## src/rtl/x_in_to_n_out_pkg.sv

```systemverilog
`default_nettype none
// ============================================================================
// Module   : x_in_to_n_out_pkg
// Brief    : Shared sizing helpers for the x_in_to_n_out serialiser.
// Revision : 1.0 - initial release
// ============================================================================
package x_in_to_n_out_pkg;

  function automatic int num_slices(input int num_ins, input int num_outs);
    return (num_ins + num_outs - 1) / num_outs;
  endfunction

  function automatic int cnt_width(input int n_slices);
    return (n_slices <= 1) ? 1 : $clog2(n_slices);
  endfunction

endpackage
`default_nettype wire

```

## src/rtl/x_in_to_n_out_wrap_cnt.sv

```systemverilog
`default_nettype none
// ============================================================================
// Module   : wrap_cnt
// Brief    : Enable-gated counter wrapping from MAX-1 back to 0.
// Revision : 1.0 - initial release
// ============================================================================
module wrap_cnt
  import x_in_to_n_out_pkg::*;
#(
  parameter int MAX = 2
) (
  input  logic                        clk,
  input  logic                        rst,
  input  logic                        en,
  output logic [cnt_width(MAX)-1:0]   cnt,
  output logic                        last
);

  localparam int            W      = cnt_width(MAX);
  localparam logic [W-1:0]  c_LAST = W'(MAX - 1);

  logic [W-1:0] r_cnt;

  assign last = (r_cnt == c_LAST);
  assign cnt  = r_cnt;

  // Explicit compare-to-last keeps non-power-of-two ranges from overrunning.
  always_ff @(posedge clk or posedge rst) begin
    if (rst) begin
      r_cnt <= '0;
    end else if (en) begin
      r_cnt <= last ? '0 : r_cnt + W'(1);
    end
  end

endmodule
`default_nettype wire

```

## src/rtl/x_in_to_n_out.sv

```systemverilog
`default_nettype none
// ============================================================================
// Module   : x_in_to_n_out
// Brief    : Captures an input vector once per frame and streams it out
//            NUM_OUTS bits per cycle, LSB slice first, with a frame flag.
//            Optional frame parity enabled by X_IN_TO_N_OUT_PARITY_EN.
// Revision : 1.0 - initial release
// ============================================================================
module x_in_to_n_out
  import x_in_to_n_out_pkg::*;
#(
  parameter int NUM_INS  = 8,
  parameter int NUM_OUTS = 1
) (
  input  logic                clk,
  input  logic                rst,
  input  logic [NUM_INS-1:0]  in,
  input  logic                hold,
  output logic [NUM_OUTS-1:0] out,
  output logic                sof
`ifdef X_IN_TO_N_OUT_PARITY_EN
  ,
  output logic                par
`endif
);

  localparam int NUM_SLICES = num_slices(NUM_INS, NUM_OUTS);
  localparam int CNT_W      = cnt_width(NUM_SLICES);
  localparam int PAD_W      = NUM_SLICES * NUM_OUTS;

  logic                                 w_en;
  logic                                 w_last;
  logic [CNT_W-1:0]                     w_cnt;
  logic                                 w_first;
  logic [PAD_W-1:0]                     w_padded;
  logic [NUM_OUTS-1:0]                  w_slice;
  logic [NUM_SLICES-1:0][NUM_OUTS-1:0]  r_snap;
  logic [NUM_OUTS-1:0]                  r_out;
  logic                                 r_sof;

  assign w_en    = ~hold;
  assign w_first = (w_cnt == '0);

  wrap_cnt #(
    .MAX (NUM_SLICES)
  ) u_wrap_cnt (
    .clk  (clk),
    .rst  (rst),
    .en   (w_en),
    .cnt  (w_cnt),
    .last (w_last)
  );

  always_comb begin
    w_padded               = '0;
    w_padded[NUM_INS-1:0]  = in;
  end

  // Slice 0 bypasses the snapshot so it leaves in the same cycle it is sampled.
  assign w_slice = w_first ? w_padded[NUM_OUTS-1:0] : r_snap[w_cnt];

  always_ff @(posedge clk or posedge rst) begin
    if (rst) begin
      r_snap <= '0;
      r_out  <= '0;
      r_sof  <= 1'b0;
    end else if (w_en) begin
      if (w_first) begin
        r_snap <= w_padded;
      end
      r_out <= w_slice;
      r_sof <= w_first;
    end
  end

  assign out = r_out;
  assign sof = r_sof;

`ifdef X_IN_TO_N_OUT_PARITY_EN
  logic [NUM_OUTS-1:0] r_acc;
  logic                r_par;

  always_ff @(posedge clk or posedge rst) begin
    if (rst) begin
      r_acc <= '0;
      r_par <= 1'b0;
    end else if (w_en) begin
      if (w_last) begin
        r_par <= ^(r_acc ^ w_slice);
        r_acc <= '0;
      end else begin
        r_acc <= r_acc ^ w_slice;
      end
    end
  end

  assign par = r_par;
`else
  logic w_unused_last;
  assign w_unused_last = w_last;
`endif

endmodule
`default_nettype wire

```

## config.mk

```make
export PLATFORM = asap7
export DESIGN_NAME = x_in_to_n_out
export DESIGN_NICKNAME = d
export VERILOG_FILES = /design/src/rtl/x_in_to_n_out_pkg.sv /design/src/rtl/x_in_to_n_out_wrap_cnt.sv /design/src/rtl/x_in_to_n_out.sv
export SDC_FILE = /design/constraint.sdc
export NUM_CORES = 1
export LEC_CHECK = 0
export ABC_CLOCK_PERIOD_IN_PS = 500
export BUFFER_PORTS_ARGS = -buffer_cell BUFx4_ASAP7_75t_R
export CAP_MARGIN = 20
export CELL_PAD_IN_SITES_DETAIL_PLACEMENT = 2
export CELL_PAD_IN_SITES_GLOBAL_PLACEMENT = 2
export CORE_UTILIZATION = 38
export CORNER = BC
export CTS_CLUSTER_SIZE = 14
export DETAILED_ROUTE_END_ITERATION = 10
export PLACE_DENSITY_LB_ADDON = 0.15
export SLEW_MARGIN = 20
export SYNTH_ARGS = -nofsm -noshare
export SYNTH_HDL_FRONTEND = slang
export SYNTH_HIERARCHICAL = 1
export SYNTH_MINIMUM_KEEP_SIZE = 0
export SYNTH_SLANG_ARGS = --single-unit
export TNS_END_PERCENT = 10
```

## constraint.sdc

```tcl
# times in ps, capacitances in fF
create_clock -name clk -period 500 [get_ports clk]
set_input_delay 25 -clock clk [delete_from_list [all_inputs] [get_ports clk]]
set_output_delay 25 -clock clk [all_outputs]
set_load 5 [all_outputs]
```

# ---- Yosys cells after proc, flatten, opt, wreduce, memory -nomap -nowiden
# Index checks and enable logic that the tools add are counted.
dict set report word_totals {
  wordCells 21
  output_inout_bits 2
  register_bits 13
}
dict set report classes {
  eq_ne 1
  bitwise_logic 1
  muxes 4
  n_reduce_logical 2
  n_lt_le_gt_ge 1
  add_sub_neg 1
}
# op n
set op_table {}
lappend op_table {{$lt A3 B4 Y1 const B} 1}
lappend op_table {{$add A3 B1 Y3 const B} 1}
lappend op_table {{$bmux W1 S3} 1}
lappend op_table {{$eq A3 B3 Y1 const B} 1}
lappend op_table {{$logic_not A3 Y1} 1}
lappend op_table {{$mux W3} 1}
lappend op_table {{$mux W1} 2}
lappend op_table {{$reduce_and A2 Y1} 1}
lappend op_table {{$not A1 Y1} 1}

# ---- Depth between registers and ports, before layout
# Gate-level depths: netlist of the first run.
dict set report logic_depth {
  ltp_word 3
  depth_mapped 7
}

# ---- By module
# The synthesis of the first run kept the hierarchy.
# module seq_area_each_um2 area_per_inst_um2 instances cells_each
set modules_own_cells {}
lappend modules_own_cells {x_in_to_n_out 3.412 7.086 1 49}
lappend modules_own_cells {wrap_cnt 1.137 2.172 1 16}

# ---- Worst setup path before layout of the first run
# No wires, ideal clock.
dict set report synth_path {
  path_type {reg-to-reg}
  startpoint {register u_wrap_cnt.r_cnt[0], in the netlist u_wrap_cnt/cnt[0]}
  endpoint {register r_snap[7] (netlist bit)}
  path_stages_with_launch 8
  setup_time_ps 14.6
  required_ps 485.4
  arrival_ps 155.6
  path_buffers 3
  slack_ps 329.8
  path_cell_list {DFFASRHQNx1 INVx2 BUFx6f OR4x1 BUFx6f BUFx12f NAND2x1 OA21x2}
}
dict set report synth_between {
  elab_chain_cells 2
}
# item line_no
set synth_lines {}
lappend synth_lines {{start: declaration} x_in_to_n_out_wrap_cnt.sv:22} ;# logic [W-1:0] r_cnt;
lappend synth_lines {{start signal: assignment} x_in_to_n_out_wrap_cnt.sv:32} ;# r_cnt <= last ? '0 : r_cnt + W'(1);
lappend synth_lines {{$logic_not A3 Y1} x_in_to_n_out.sv:42} ;# assign w_first = (w_cnt == '0);
lappend synth_lines {{$reduce_and A2 Y1 (no line)} --}
lappend synth_lines {{end signal: assignment} x_in_to_n_out.sv:69} ;# r_snap <= w_padded;
lappend synth_lines {{end: declaration} x_in_to_n_out.sv:37} ;# logic [NUM_SLICES-1:0][NUM_OUTS-1:0] r_snap;
# No other way between the ends.
# A chain may end at the register's enable or synchronous reset.

# ---- Worst setup path in the final report of the first run
dict set report layout_path {
  startpoint {register u_wrap_cnt.r_cnt[0], in the netlist u_wrap_cnt/cnt[0]}
  endpoint {register r_snap[4] (netlist bit)}
}
# Same word-level chain as after synthesis.

==> key figures, run 1 <==
Run status
  • Run status: complete, no violations

Route
  • Post-detailed-route wirelength per cell: 1.40 µm
  • Detailed-route DRC error count: 0
  • Pre-antenna DRT Iters: 2
  • Routed WL: 169 µm
  • Detailed router's first-iteration violation count: 5
  • Antenna-violating nets left: 0
  • Number of vias in the routed layout: 576
  • Detailed-route vias per instance: 4.76

GRT
  • Grt ovf: 0
  • M4 usage in global routing: 1.97%
  • Largest net degree at the start of global routing: 16
  • Global Route M2 Usage: 8.41%
  • Grt peak-use layer: M3
  • First-pass GRT wire length: 286 µm
  • Vias in the first global route: 628
  • GRT Overall Usage: 4.73%
  • Routing usage on M3: 10.7%

Layout
  • Finished Cell Area: 11.7 µm²
  • Proportion of layout cells with a drive suffix above 1: 39.1%
  • Antenna fix cells: 0
  • P&R area growth vs syn: 28.1%
  • Count of filler cells inserted in the layout: 170
  • Post-route core utilization: 52.4%
  • Nets@finish: 99
  • Leading cell types in the layout, fill and taps excluded: BUFx4 (12), DFFASRHQNx1 (12), TIEHIx1 (12)

Yosys
  • Cell Area, Synth: 9.13 µm²
  • Yosys synthesis warning count: 33
  • Average cell area after synthesis: 0.145 µm²
  • Post-synthesis cell count: 63

Power and ir drop
  • Clock network fraction of design power: 15.7%
  • Seq pwr share: 40.2%
  • Peak supply drop: 3790 µV
  • Switching part of the total power: 33.5%
  • Switching Power: 0.0626 mW
  • Cell-internal power: 0.124 mW
  • Comb power frac: 44.1%
  • Leak: 5.45 nW
  • Power density relative to cell area: 16,000 nW/µm²

Die
  • Core area: 22.3 µm²
  • Total Die Area: 47.6 µm²
  • Die height: 6.90 µm
  • Die boundary width: 6.90 µm
  • Number of core rows: 17
  • Number of top-level design ports: 13
  • Initial Utilization: 40.9%

Timing
  • Setup-failing EPs final: 0
  • Max-slew violation count: 0
  • Clock Skews: 1.61 ps
  • Period minus WS final: 189 ps
  • Setup TNS: 0 ps
  • Final worst-path cycle share: 37.9%
  • Worst slew margin: 69.6%
  • Unrepaired setup endpoints after global routing: false
  • Fin. Hold Viols: 0
  • Pin slew with the least headroom to its limit: 97.4 ps
  • Fmax: 5280 MHz

Clocking
  • Number of clock sinks: 12
  • Root buffer cell: BUFx2
  • Cts hold-fix bufs: 1
  • Post-CTS clock slew at the launch and capture registers of the worst setup and hold paths: 17 ps
  • Number of setup buffers added after CTS: 0
  • Clock latency at the later pin of the worst-skew pair: 30 ps
  • Clock buffer count from CTS: 3
  • H-tree level count: 1
  • Maximum root-to-sink buffer count: 2
  • TritonCTS clock tree: done
  • Post_cts resized: 0

Flow run
  • Max Cap Viol: 0

Placement
  • Total of buffers placed on input and output ports: 12
  • Placer Congestion: 0.479
  • HPWL reported at the end of detailed placement: 136 µm
  • Placed cell area: 11.2 µm²

Min path
  • Class of the most critical hold timing path: in2async

Worst setup path
  • Sort of element at the end of the critical path: flop
  • Type of the worst setup path: reg2reg
  • Maximum fanout count along the critical path: 15
  • Critical Path Start Type: flop
  • Cell depth of the worst flop-to-flop path: 4
  • Data arrival time of the worst path: 207 ps
  • Data required time of the worst path: 517 ps
==> power by group through the flow <==
| stage | registers [mW] | clock network, mW | logic [mW] |
|---|---|---|---|
| final | 0.0752 | 0.0294 | 0.0824 |
| after global routing | 0.0761 | 0.0310 | 0.0863 |
| after CTS | 0.0754 | 0.0300 | 0.0830 |
| after detailed placement | 0.0765 | 0 | 0.0824 |
| after global placement | 0.0762 | 0 | 0.0806 |
| after floorplan | 0.0746 | 0 | 0.0783 |
==> worst max-delay path, cell delays in order, from the launching register on <==
cell and delay (ps):
DFFASRHQNx1 51, INVx2 19, OR4x1 66, NAND2x1 20, OA21x2 18
==> through the flow <==
| step | hold slack, ps | total power, mW | std cells | worst slack, ps |
|---|---|---|---|---|
| 2_1_floorplan | 15.7 | 0.153 | 73 | 333 |
| 3_3_place_gp | 38.1 | 0.157 | 116 | 317 |
| 3_5_place_dp | 38.9 | 0.159 | 116 | 313 |
| 4_1_cts | 9.46 | 0.188 | 121 | 310 |
| 5_1_grt | 9.37 | 0.193 | 121 | 303 |
| 6_report | 10.5 | 0.187 | 121 | 311 |
==> final cells by class <==
type	count	area [µm²]	share of cell area, %
clock buffer	4	0.394	3.37
timing repair buffer	13	1.30	11.1
tie	12	0.525	4.49
tap	34	0.991	8.48
sequential	12	4.55	38.9
inverter	14	0.656	5.61
multi-input combinational	32	3.28	28.1
==> final timing paths <==
check	startpoint	slack (ps)	endpoint
min in group clk	in[2]	12	r_snap[2]
worst max-delay path	u_wrap_cnt/cnt[0]	311	r_snap[4]
worst min register to register	sof	40	sof
worst min-delay path	rst	10	u_wrap_cnt/cnt[0]
worst max register to register	u_wrap_cnt/cnt[0]	311	r_snap[4]
max in group asynchronous	rst	465	r_snap[7]
==> registers in the layout (all words and copies together) (netlist names) <==
signal and cells:
u_wrap_cnt/cnt 3, sof 1, r_snap 7, out 1
==> metal layers <==
| layer | wire length (µm) | up-vias |
|---|---|---|
| M2 | 59 | 319 |
| M3 | 94 | 18 |
| M5 | 7 | 0 |
| M7 | 0 | - |
| M1 | - | 231 |
| M6 | 0 | 0 |
| M4 | 8 | 8 |
Power figures use the tool's default switching activity.
==> inputs of run 2 (changes only) <==
--- a/config.mk
+++ b/config.mk
@@ -5,12 +5,12 @@
 export SDC_FILE = /design/constraint.sdc
 export NUM_CORES = 1
 export LEC_CHECK = 0
-export ABC_CLOCK_PERIOD_IN_PS = 500
+export ABC_CLOCK_PERIOD_IN_PS = 150
 export BUFFER_PORTS_ARGS = -buffer_cell BUFx4_ASAP7_75t_R
 export CAP_MARGIN = 20
 export CELL_PAD_IN_SITES_DETAIL_PLACEMENT = 2
 export CELL_PAD_IN_SITES_GLOBAL_PLACEMENT = 2
-export CORE_UTILIZATION = 38
+export CORE_UTILIZATION = 32
 export CORNER = BC
 export CTS_CLUSTER_SIZE = 14
 export DETAILED_ROUTE_END_ITERATION = 10
==> constraint.sdc (replaced) <==
# times in ps, capacitances in fF
create_clock -name clk -period 150 [get_ports clk]
set_input_delay 7.5 -clock clk [delete_from_list [all_inputs] [get_ports clk]]
set_output_delay 7.5 -clock clk [all_outputs]
set_load 5 [all_outputs]
==> run 2 against run 1 <==
The flow now finishes with violations (setup timing). Highest routed layer unchanged. Clock-buffer cell count shrank 1. Fmax is 18% higher. Critical path depth up 1. Global-route usage shrank 0.14 points. Non-clock buffer count up 11. Setup slack worse by 320 ps. Flip-flop and latch count unchanged. Sequential share of layout area down 2.8 points. Total power increased to 3.3 times the previous value. Register-to-register slack got worse by 320 ps.
==> key figures, run 2 (synthesis gave the netlist of run 1 again) <==
Clocking
  • TritonCTS clock tree: done
  • Clock latency at the later pin of the worst-skew pair: 29 ps
  • Root buffer cell: BUFx2
  • Number of setup buffers added after CTS: 0
  • Post-CTS clock slew at the launch and capture registers of the worst setup and hold paths: 15 ps
  • H-tree level count: 1
  • Maximum root-to-sink buffer count: 2
  • Number of clock sinks: 12
  • Clock buffer count from CTS: 3

GRT
  • Vias in the first global route: 680
  • First-pass GRT wire length: 294 µm
  • GRT Overall Usage: 4.59%
  • Grt ovf: 0
  • Largest net degree at the start of global routing: 16

Layout
  • Finished Cell Area: 12.6 µm²
  • Antenna fix cells: 0
  • Non-filler instance count after layout: 136
  • Register ranked first by flip-flop count: r_snap
  • Max FFs per register: 7
  • Proportion of layout cells with a drive suffix above 1: 45.9%
  • P&R area growth vs syn: 38.0%
  • Nets@finish: 111
  • Leading cell types in the layout, fill and taps excluded: BUFx2 (12), BUFx4 (12), DFFASRHQNx1 (12), TIEHIx1 (12)

Power and ir drop
  • Peak supply drop: 13,000 µV
  • Seq pwr share: 40.6%
  • Cell-internal power: 0.406 mW
  • Comb power frac: 48.9%
  • Clock network fraction of design power: 10.5%
  • Leak: 6.09 nW
  • Total power draw: 0.617 mW
  • Power density relative to cell area: 49,000 nW/µm²
  • Switching part of the total power: 34.2%
  • Switching Power: 0.211 mW

Min path
  • Class of the most critical hold timing path: in2async

Worst setup path
  • Maximum fanout count along the critical path: 5
  • Sort of element at the end of the critical path: flop
  • Data arrival time of the worst path: 186 ps
  • CP max stage delay: 53 ps
  • Type of the worst setup path: reg2reg
  • Data required time of the worst path: 176 ps
  • Most Frequent Cell on Critical Path: OA211x2
  • CP Cell Sequence: INVx2 > NAND2x1 > OA211x2 > OR4x1 > OA211x2
  • Critical Path Start Type: flop
  • Library cell contributing the largest single delay on the critical path: DFFASRHQNx1
  • Setup slack on the worst flop-to-flop path: -10 ps

Route
  • Post-detailed-route wirelength per cell: 1.23 µm
  • Routed WL: 167 µm
  • Pre-antenna DRT Iters: 2
  • Detailed-route DRC error count: 0
  • Detailed router's first-iteration violation count: 19
  • Antenna-violating nets left: 0
  • Number of vias in the routed layout: 612
  • Detailed-route vias per instance: 4.50

Timing
  • Clock Skews: 1.35 ps
  • Final worst slack: -10.1 ps
  • Max-slew violation count: 0
  • Setup-failing EPs final: 8
  • Unrepaired setup endpoints after global routing: true
  • Worst slew margin: 82.6%
  • Pin slew with the least headroom to its limit: 55.7 ps
  • Fmax: 6250 MHz
  • Period minus WS final: 160 ps
  • Fin. Hold Viols: 0
  • Final worst-path cycle share: 107%
  • Post-route worst hold slack: 6.05 ps

Flow run
  • Max Cap Viol: 0

Die
  • Number of core rows: 19
  • Total Die Area: 53.9 µm²
  • Initial Utilization: 33.6%
  • Die height: 7.34 µm
  • Die boundary width: 7.34 µm
  • Core area: 27.1 µm²
  • Number of top-level design ports: 13

Placement
  • Placed cells: 123
  • Placed cell area: 11.7 µm²
  • HPWL reported at the end of detailed placement: 122 µm
  • Total of buffers placed on input and output ports: 12
  • Placer Congestion: 0.459

Run status
  • Run status: finished, violations left
  • Violated checks: setup timing
## run 2: changes by cell type in the layout (fill, tap and decap cells not counted)
cell	delta
BUFx8	-1
INVx2	+1
BUFx2	+8
BUFx6f	+1
BUFx3	+2
## run 2: layout make-up
| type | instances | area, µm² |
|---|---|---|
| Tie cell | 12 | 0.525 |
| Timing Repair Buffer | 24 | 2.20 |
| Fill cell | 196 | 14.6 |
| Tap cell | 38 | 1.11 |
| Clock buffer | 3 | 0.219 |
| Timing Repair inverter | 1 | 0.0583 |
| Sequential cell | 12 | 4.55 |
| Multi-Input combinational cell | 32 | 3.28 |
| Inverter | 14 | 0.656 |
## run 2: repair_timing
item,CTS,global route
setup endpoints to repair,8,8
cloned,1,0
endpoints found under the hold margin,19,0
resized for setup,0,1
hold buffers,9,0
pin swaps,1,1
## run 2: path summary, 6_finish.rpt
| kind | start | cells past startpoint | endpoint |
|---|---|---|---|
| worst max-delay path | u_wrap_cnt/cnt[0] | 5 | out |
| worst min-delay path | rst | 4 | u_wrap_cnt/cnt[0] |
| worst max register to register | u_wrap_cnt/cnt[0] | 5 | out |
| worst min register to register | sof | 1 | sof |
| max in group asynchronous | rst | 4 | u_wrap_cnt/cnt[2] |
| min in group clk | hold | 3 | sof |
## run 2: power by group through the flow
| stage | Clock (mW) | Combinational (mW) | Sequential (mW) |
|---|---|---|---|
| 6_report | 0.0647 | 0.302 | 0.250 |
| 5_1_grt | 0.0713 | 0.318 | 0.255 |
| 4_1_cts | 0.0669 | 0.304 | 0.250 |
| 3_5_place_dp | 0 | 0.296 | 0.252 |
| 3_3_place_gp | 0 | 0.292 | 0.251 |
| 2_1_floorplan | 0 | 0.261 | 0.249 |
## run 2: critical path, delay by kind of cell, from the launching register on
kind	cells	cell delay (ps)
flip-flops	1	53
AND/OR/NAND/NOR	2	32
buffers and inverters	1	18
AO/OA/AOI/OAI	2	52
## run 2: through the flow
| stage | util, % | setup WS [ps] | setup TNS (ps) |
|---|---|---|---|
| floorplan | - | -14.4 | -41.0 |
| global placement | 43.0 | -2.95 | -7.62 |
| detailed placement | 43.0 | -5.71 | -24.4 |
| CTS | 46.3 | -7.60 | -53.4 |
| global route | 46.4 | -13.5 | -72.5 |
| finish | 46.4 | -10.1 | -39.2 |
## run 2: per-layer routing
layer  vias to the layer above  GRT usage [%]  wire length, µm  part of all wire [%]
M7                           -              0                0                     0
M1                         254              -                -                     -
M6                           0              0                0                     0
M4                          10           2.01               10                   6.0
M2                         329           8.72               63                    38
M3                          19           9.49               83                    50
M5                           0           2.22               10                   6.0
==> inputs of run 3 (changes only) <==
--- a/config.mk
+++ b/config.mk
@@ -14,7 +14,7 @@
 export CORNER = BC
 export CTS_CLUSTER_SIZE = 14
 export DETAILED_ROUTE_END_ITERATION = 10
-export PLACE_DENSITY_LB_ADDON = 0.15
+export PLACE_DENSITY_LB_ADDON = 0.1
 export SLEW_MARGIN = 20
 export SYNTH_ARGS = -nofsm -noshare
 export SYNTH_HDL_FRONTEND = slang
==> run 3 against run 2 <==
Sequential power barely moved. Highest routed layer unchanged. Critical path type unchanged. The run still ends with setup timing unresolved. Combinational power about the same. Register-to-register slack better by 4 ps. Fmax rose by 2.3%. First-iteration DRC count down 42%.
==> key figures, run 3 (synthesis gave the netlist of run 1 again) <==
Timing
  • Fmax: 6390 MHz
  • Worst slew margin: 81.0%
  • Period minus WS final: 156 ps
  • Max-slew violation count: 0
  • Unrepaired setup endpoints after global routing: true
  • Fin. Hold Viols: 0
  • Clock Skews: 1.71 ps
  • Setup-failing EPs final: 7
  • Final worst slack: -6.44 ps
  • Setup TNS: -41.4 ps
  • Pin slew with the least headroom to its limit: 60.8 ps
  • Final worst-path cycle share: 104%
  • Post-route worst hold slack: 4.47 ps

Placement
  • Placer Congestion: 0.466
  • Placed cell area: 11.8 µm²
  • Place WS: -5.59 ps
  • HPWL reported at the end of detailed placement: 125 µm
  • Placed cells: 124
  • Total of buffers placed on input and output ports: 12

Layout
  • Footprint of the flip-flops and latches: 4.55 µm²
  • Post-route core utilization: 47.2%
  • Leading cell types in the layout, fill and taps excluded: BUFx2 (12), BUFx4 (12), DFFASRHQNx1 (12), TIEHIx1 (12)
  • Nets@finish: 111
  • Count of filler cells inserted in the layout: 196
  • Proportion of layout cells with a drive suffix above 1: 46.5%
  • Antenna fix cells: 0
  • Max FFs per register: 7
  • P&R area growth vs syn: 40.4%
  • Non-filler instance count after layout: 137
  • Register ranked first by flip-flop count: r_snap
  • Area used by multi-input combinational logic: 3.28 µm²
  • Finished Cell Area: 12.8 µm²

Die
  • Initial Utilization: 33.6%
  • Die boundary width: 7.34 µm
  • Die height: 7.34 µm
  • Number of top-level design ports: 13
  • Number of core rows: 19
  • Core area: 27.1 µm²
  • Total Die Area: 53.9 µm²

Clocking
  • Clock latency at the later pin of the worst-skew pair: 30 ps
  • Number of setup buffers added after CTS: 0
  • Maximum root-to-sink buffer count: 2
  • Post-CTS clock slew at the launch and capture registers of the worst setup and hold paths: 17 ps
  • TritonCTS clock tree: done
  • Clock buffer count from CTS: 3
  • H-tree level count: 1
  • Number of clock sinks: 12
  • Root buffer cell: BUFx2

Worst setup path
  • Maximum fanout count along the critical path: 13
  • Capture point of the critical path: r_snap[5]
  • Cell depth of the worst flop-to-flop path: 5
  • CP Cell Sequence: INVx3 > OR4x1 > BUFx6f > NAND2x1 > OA21x2
  • Library cell contributing the largest single delay on the critical path: DFFASRHQNx1
  • Combined buffer and inverter count along the critical path: 2
  • Type of the worst setup path: reg2reg
  • Top delay family on crit path: flip-flops
  • Total stage count of the critical path: 5
  • Data required time of the worst path: 168 ps
  • CP max stage delay: 49 ps
  • Sort of element at the end of the critical path: flop
  • Worst R2R Start: u_wrap_cnt/cnt[0]
  • Data arrival time of the worst path: 174 ps
  • Launch point of the critical path: u_wrap_cnt/cnt[0]
  • FF-to-FF End: r_snap[5]
  • Setup slack on the worst flop-to-flop path: -6 ps
  • Critical Path Start Type: flop

Route
  • Detailed-route vias per instance: 4.51
  • Post-detailed-route wirelength per cell: 1.23 µm
  • Routed WL: 169 µm
  • Antenna-violating nets left: 0
  • Pre-antenna DRT Iters: 2
  • Detailed router's first-iteration violation count: 11
  • Detailed-route DRC error count: 0
  • Number of vias in the routed layout: 618

Power and ir drop
  • Leak: 6.37 nW
  • Power density relative to cell area: 50,800 nW/µm²
  • Total power draw: 0.651 mW
  • Peak supply drop: 15,500 µV

GRT
  • Vias in the first global route: 683
  • Grt ovf: 0
  • Largest net degree at the start of global routing: 14
  • GRT Overall Usage: 4.43%
  • First-pass GRT wire length: 288 µm

Min path
  • Class of the most critical hold timing path: in2async

Run status
  • Violated checks: setup timing
  • Run status: finished, violations left

Flow run
  • Max Cap Viol: 0
[run 3: changes by cell type in the layout (fill, tap and decap cells not counted), sizes merged]
cell	before	now
BUF	27	29
INV	15	14
[run 3: power breakdown]
part | total, mW | internal (mW) | switching (mW)
Clock | 0.0982 | 0.0567 | 0.0415
Sequential | 0.248 | 0.207 | 0.0412
Combinational | 0.304 | 0.174 | 0.131
Total | 0.651 | 0.437 | 0.213
[run 3: layout make-up]
cell class	instances	share of cell area [%]
multi-input cells	32	25.6
tie cells	12	4.10
inverters	14	5.23
well taps	38	8.65
repair buffers	25	17.9
flip-flops and latches	12	35.5
clock buffers	4	3.07
[run 3: how the worst min path moves through the flow]
stage | end | slack (ps) | cells past startpoint
after floorplan | u_wrap_cnt/cnt[0] | -2 | 1
after global placement | u_wrap_cnt/cnt[2] | 22 | 2
after detailed placement | u_wrap_cnt/cnt[1] | 23 | 2
after CTS | u_wrap_cnt/cnt[2] | 4 | 4
after global routing | u_wrap_cnt/cnt[2] | 4 | 4
final | u_wrap_cnt/cnt[2] | 4 | 4
[run 3: metal layers]
layer,wire length (µm),GRT usage (%)
M5,8,1.98
M2,64,8.42
M7,0,0
M3,82,8.88
M6,0,0
M4,13,2.50
[run 3: repair_timing]
action	CTS	global route
hold buffers	9	0
endpoints found under the setup margin	8	8
endpoints found under the hold margin	19	0
pin swaps	2	0
gates resized for setup	0	1
[run 3: worst register-to-register path: stages (launching register included)]
cell and delay [ps]:
DFFASRHQNx1 49, INVx3 16, OR4x1 32, BUFx6f 21
NAND2x1 10, OA21x2 17
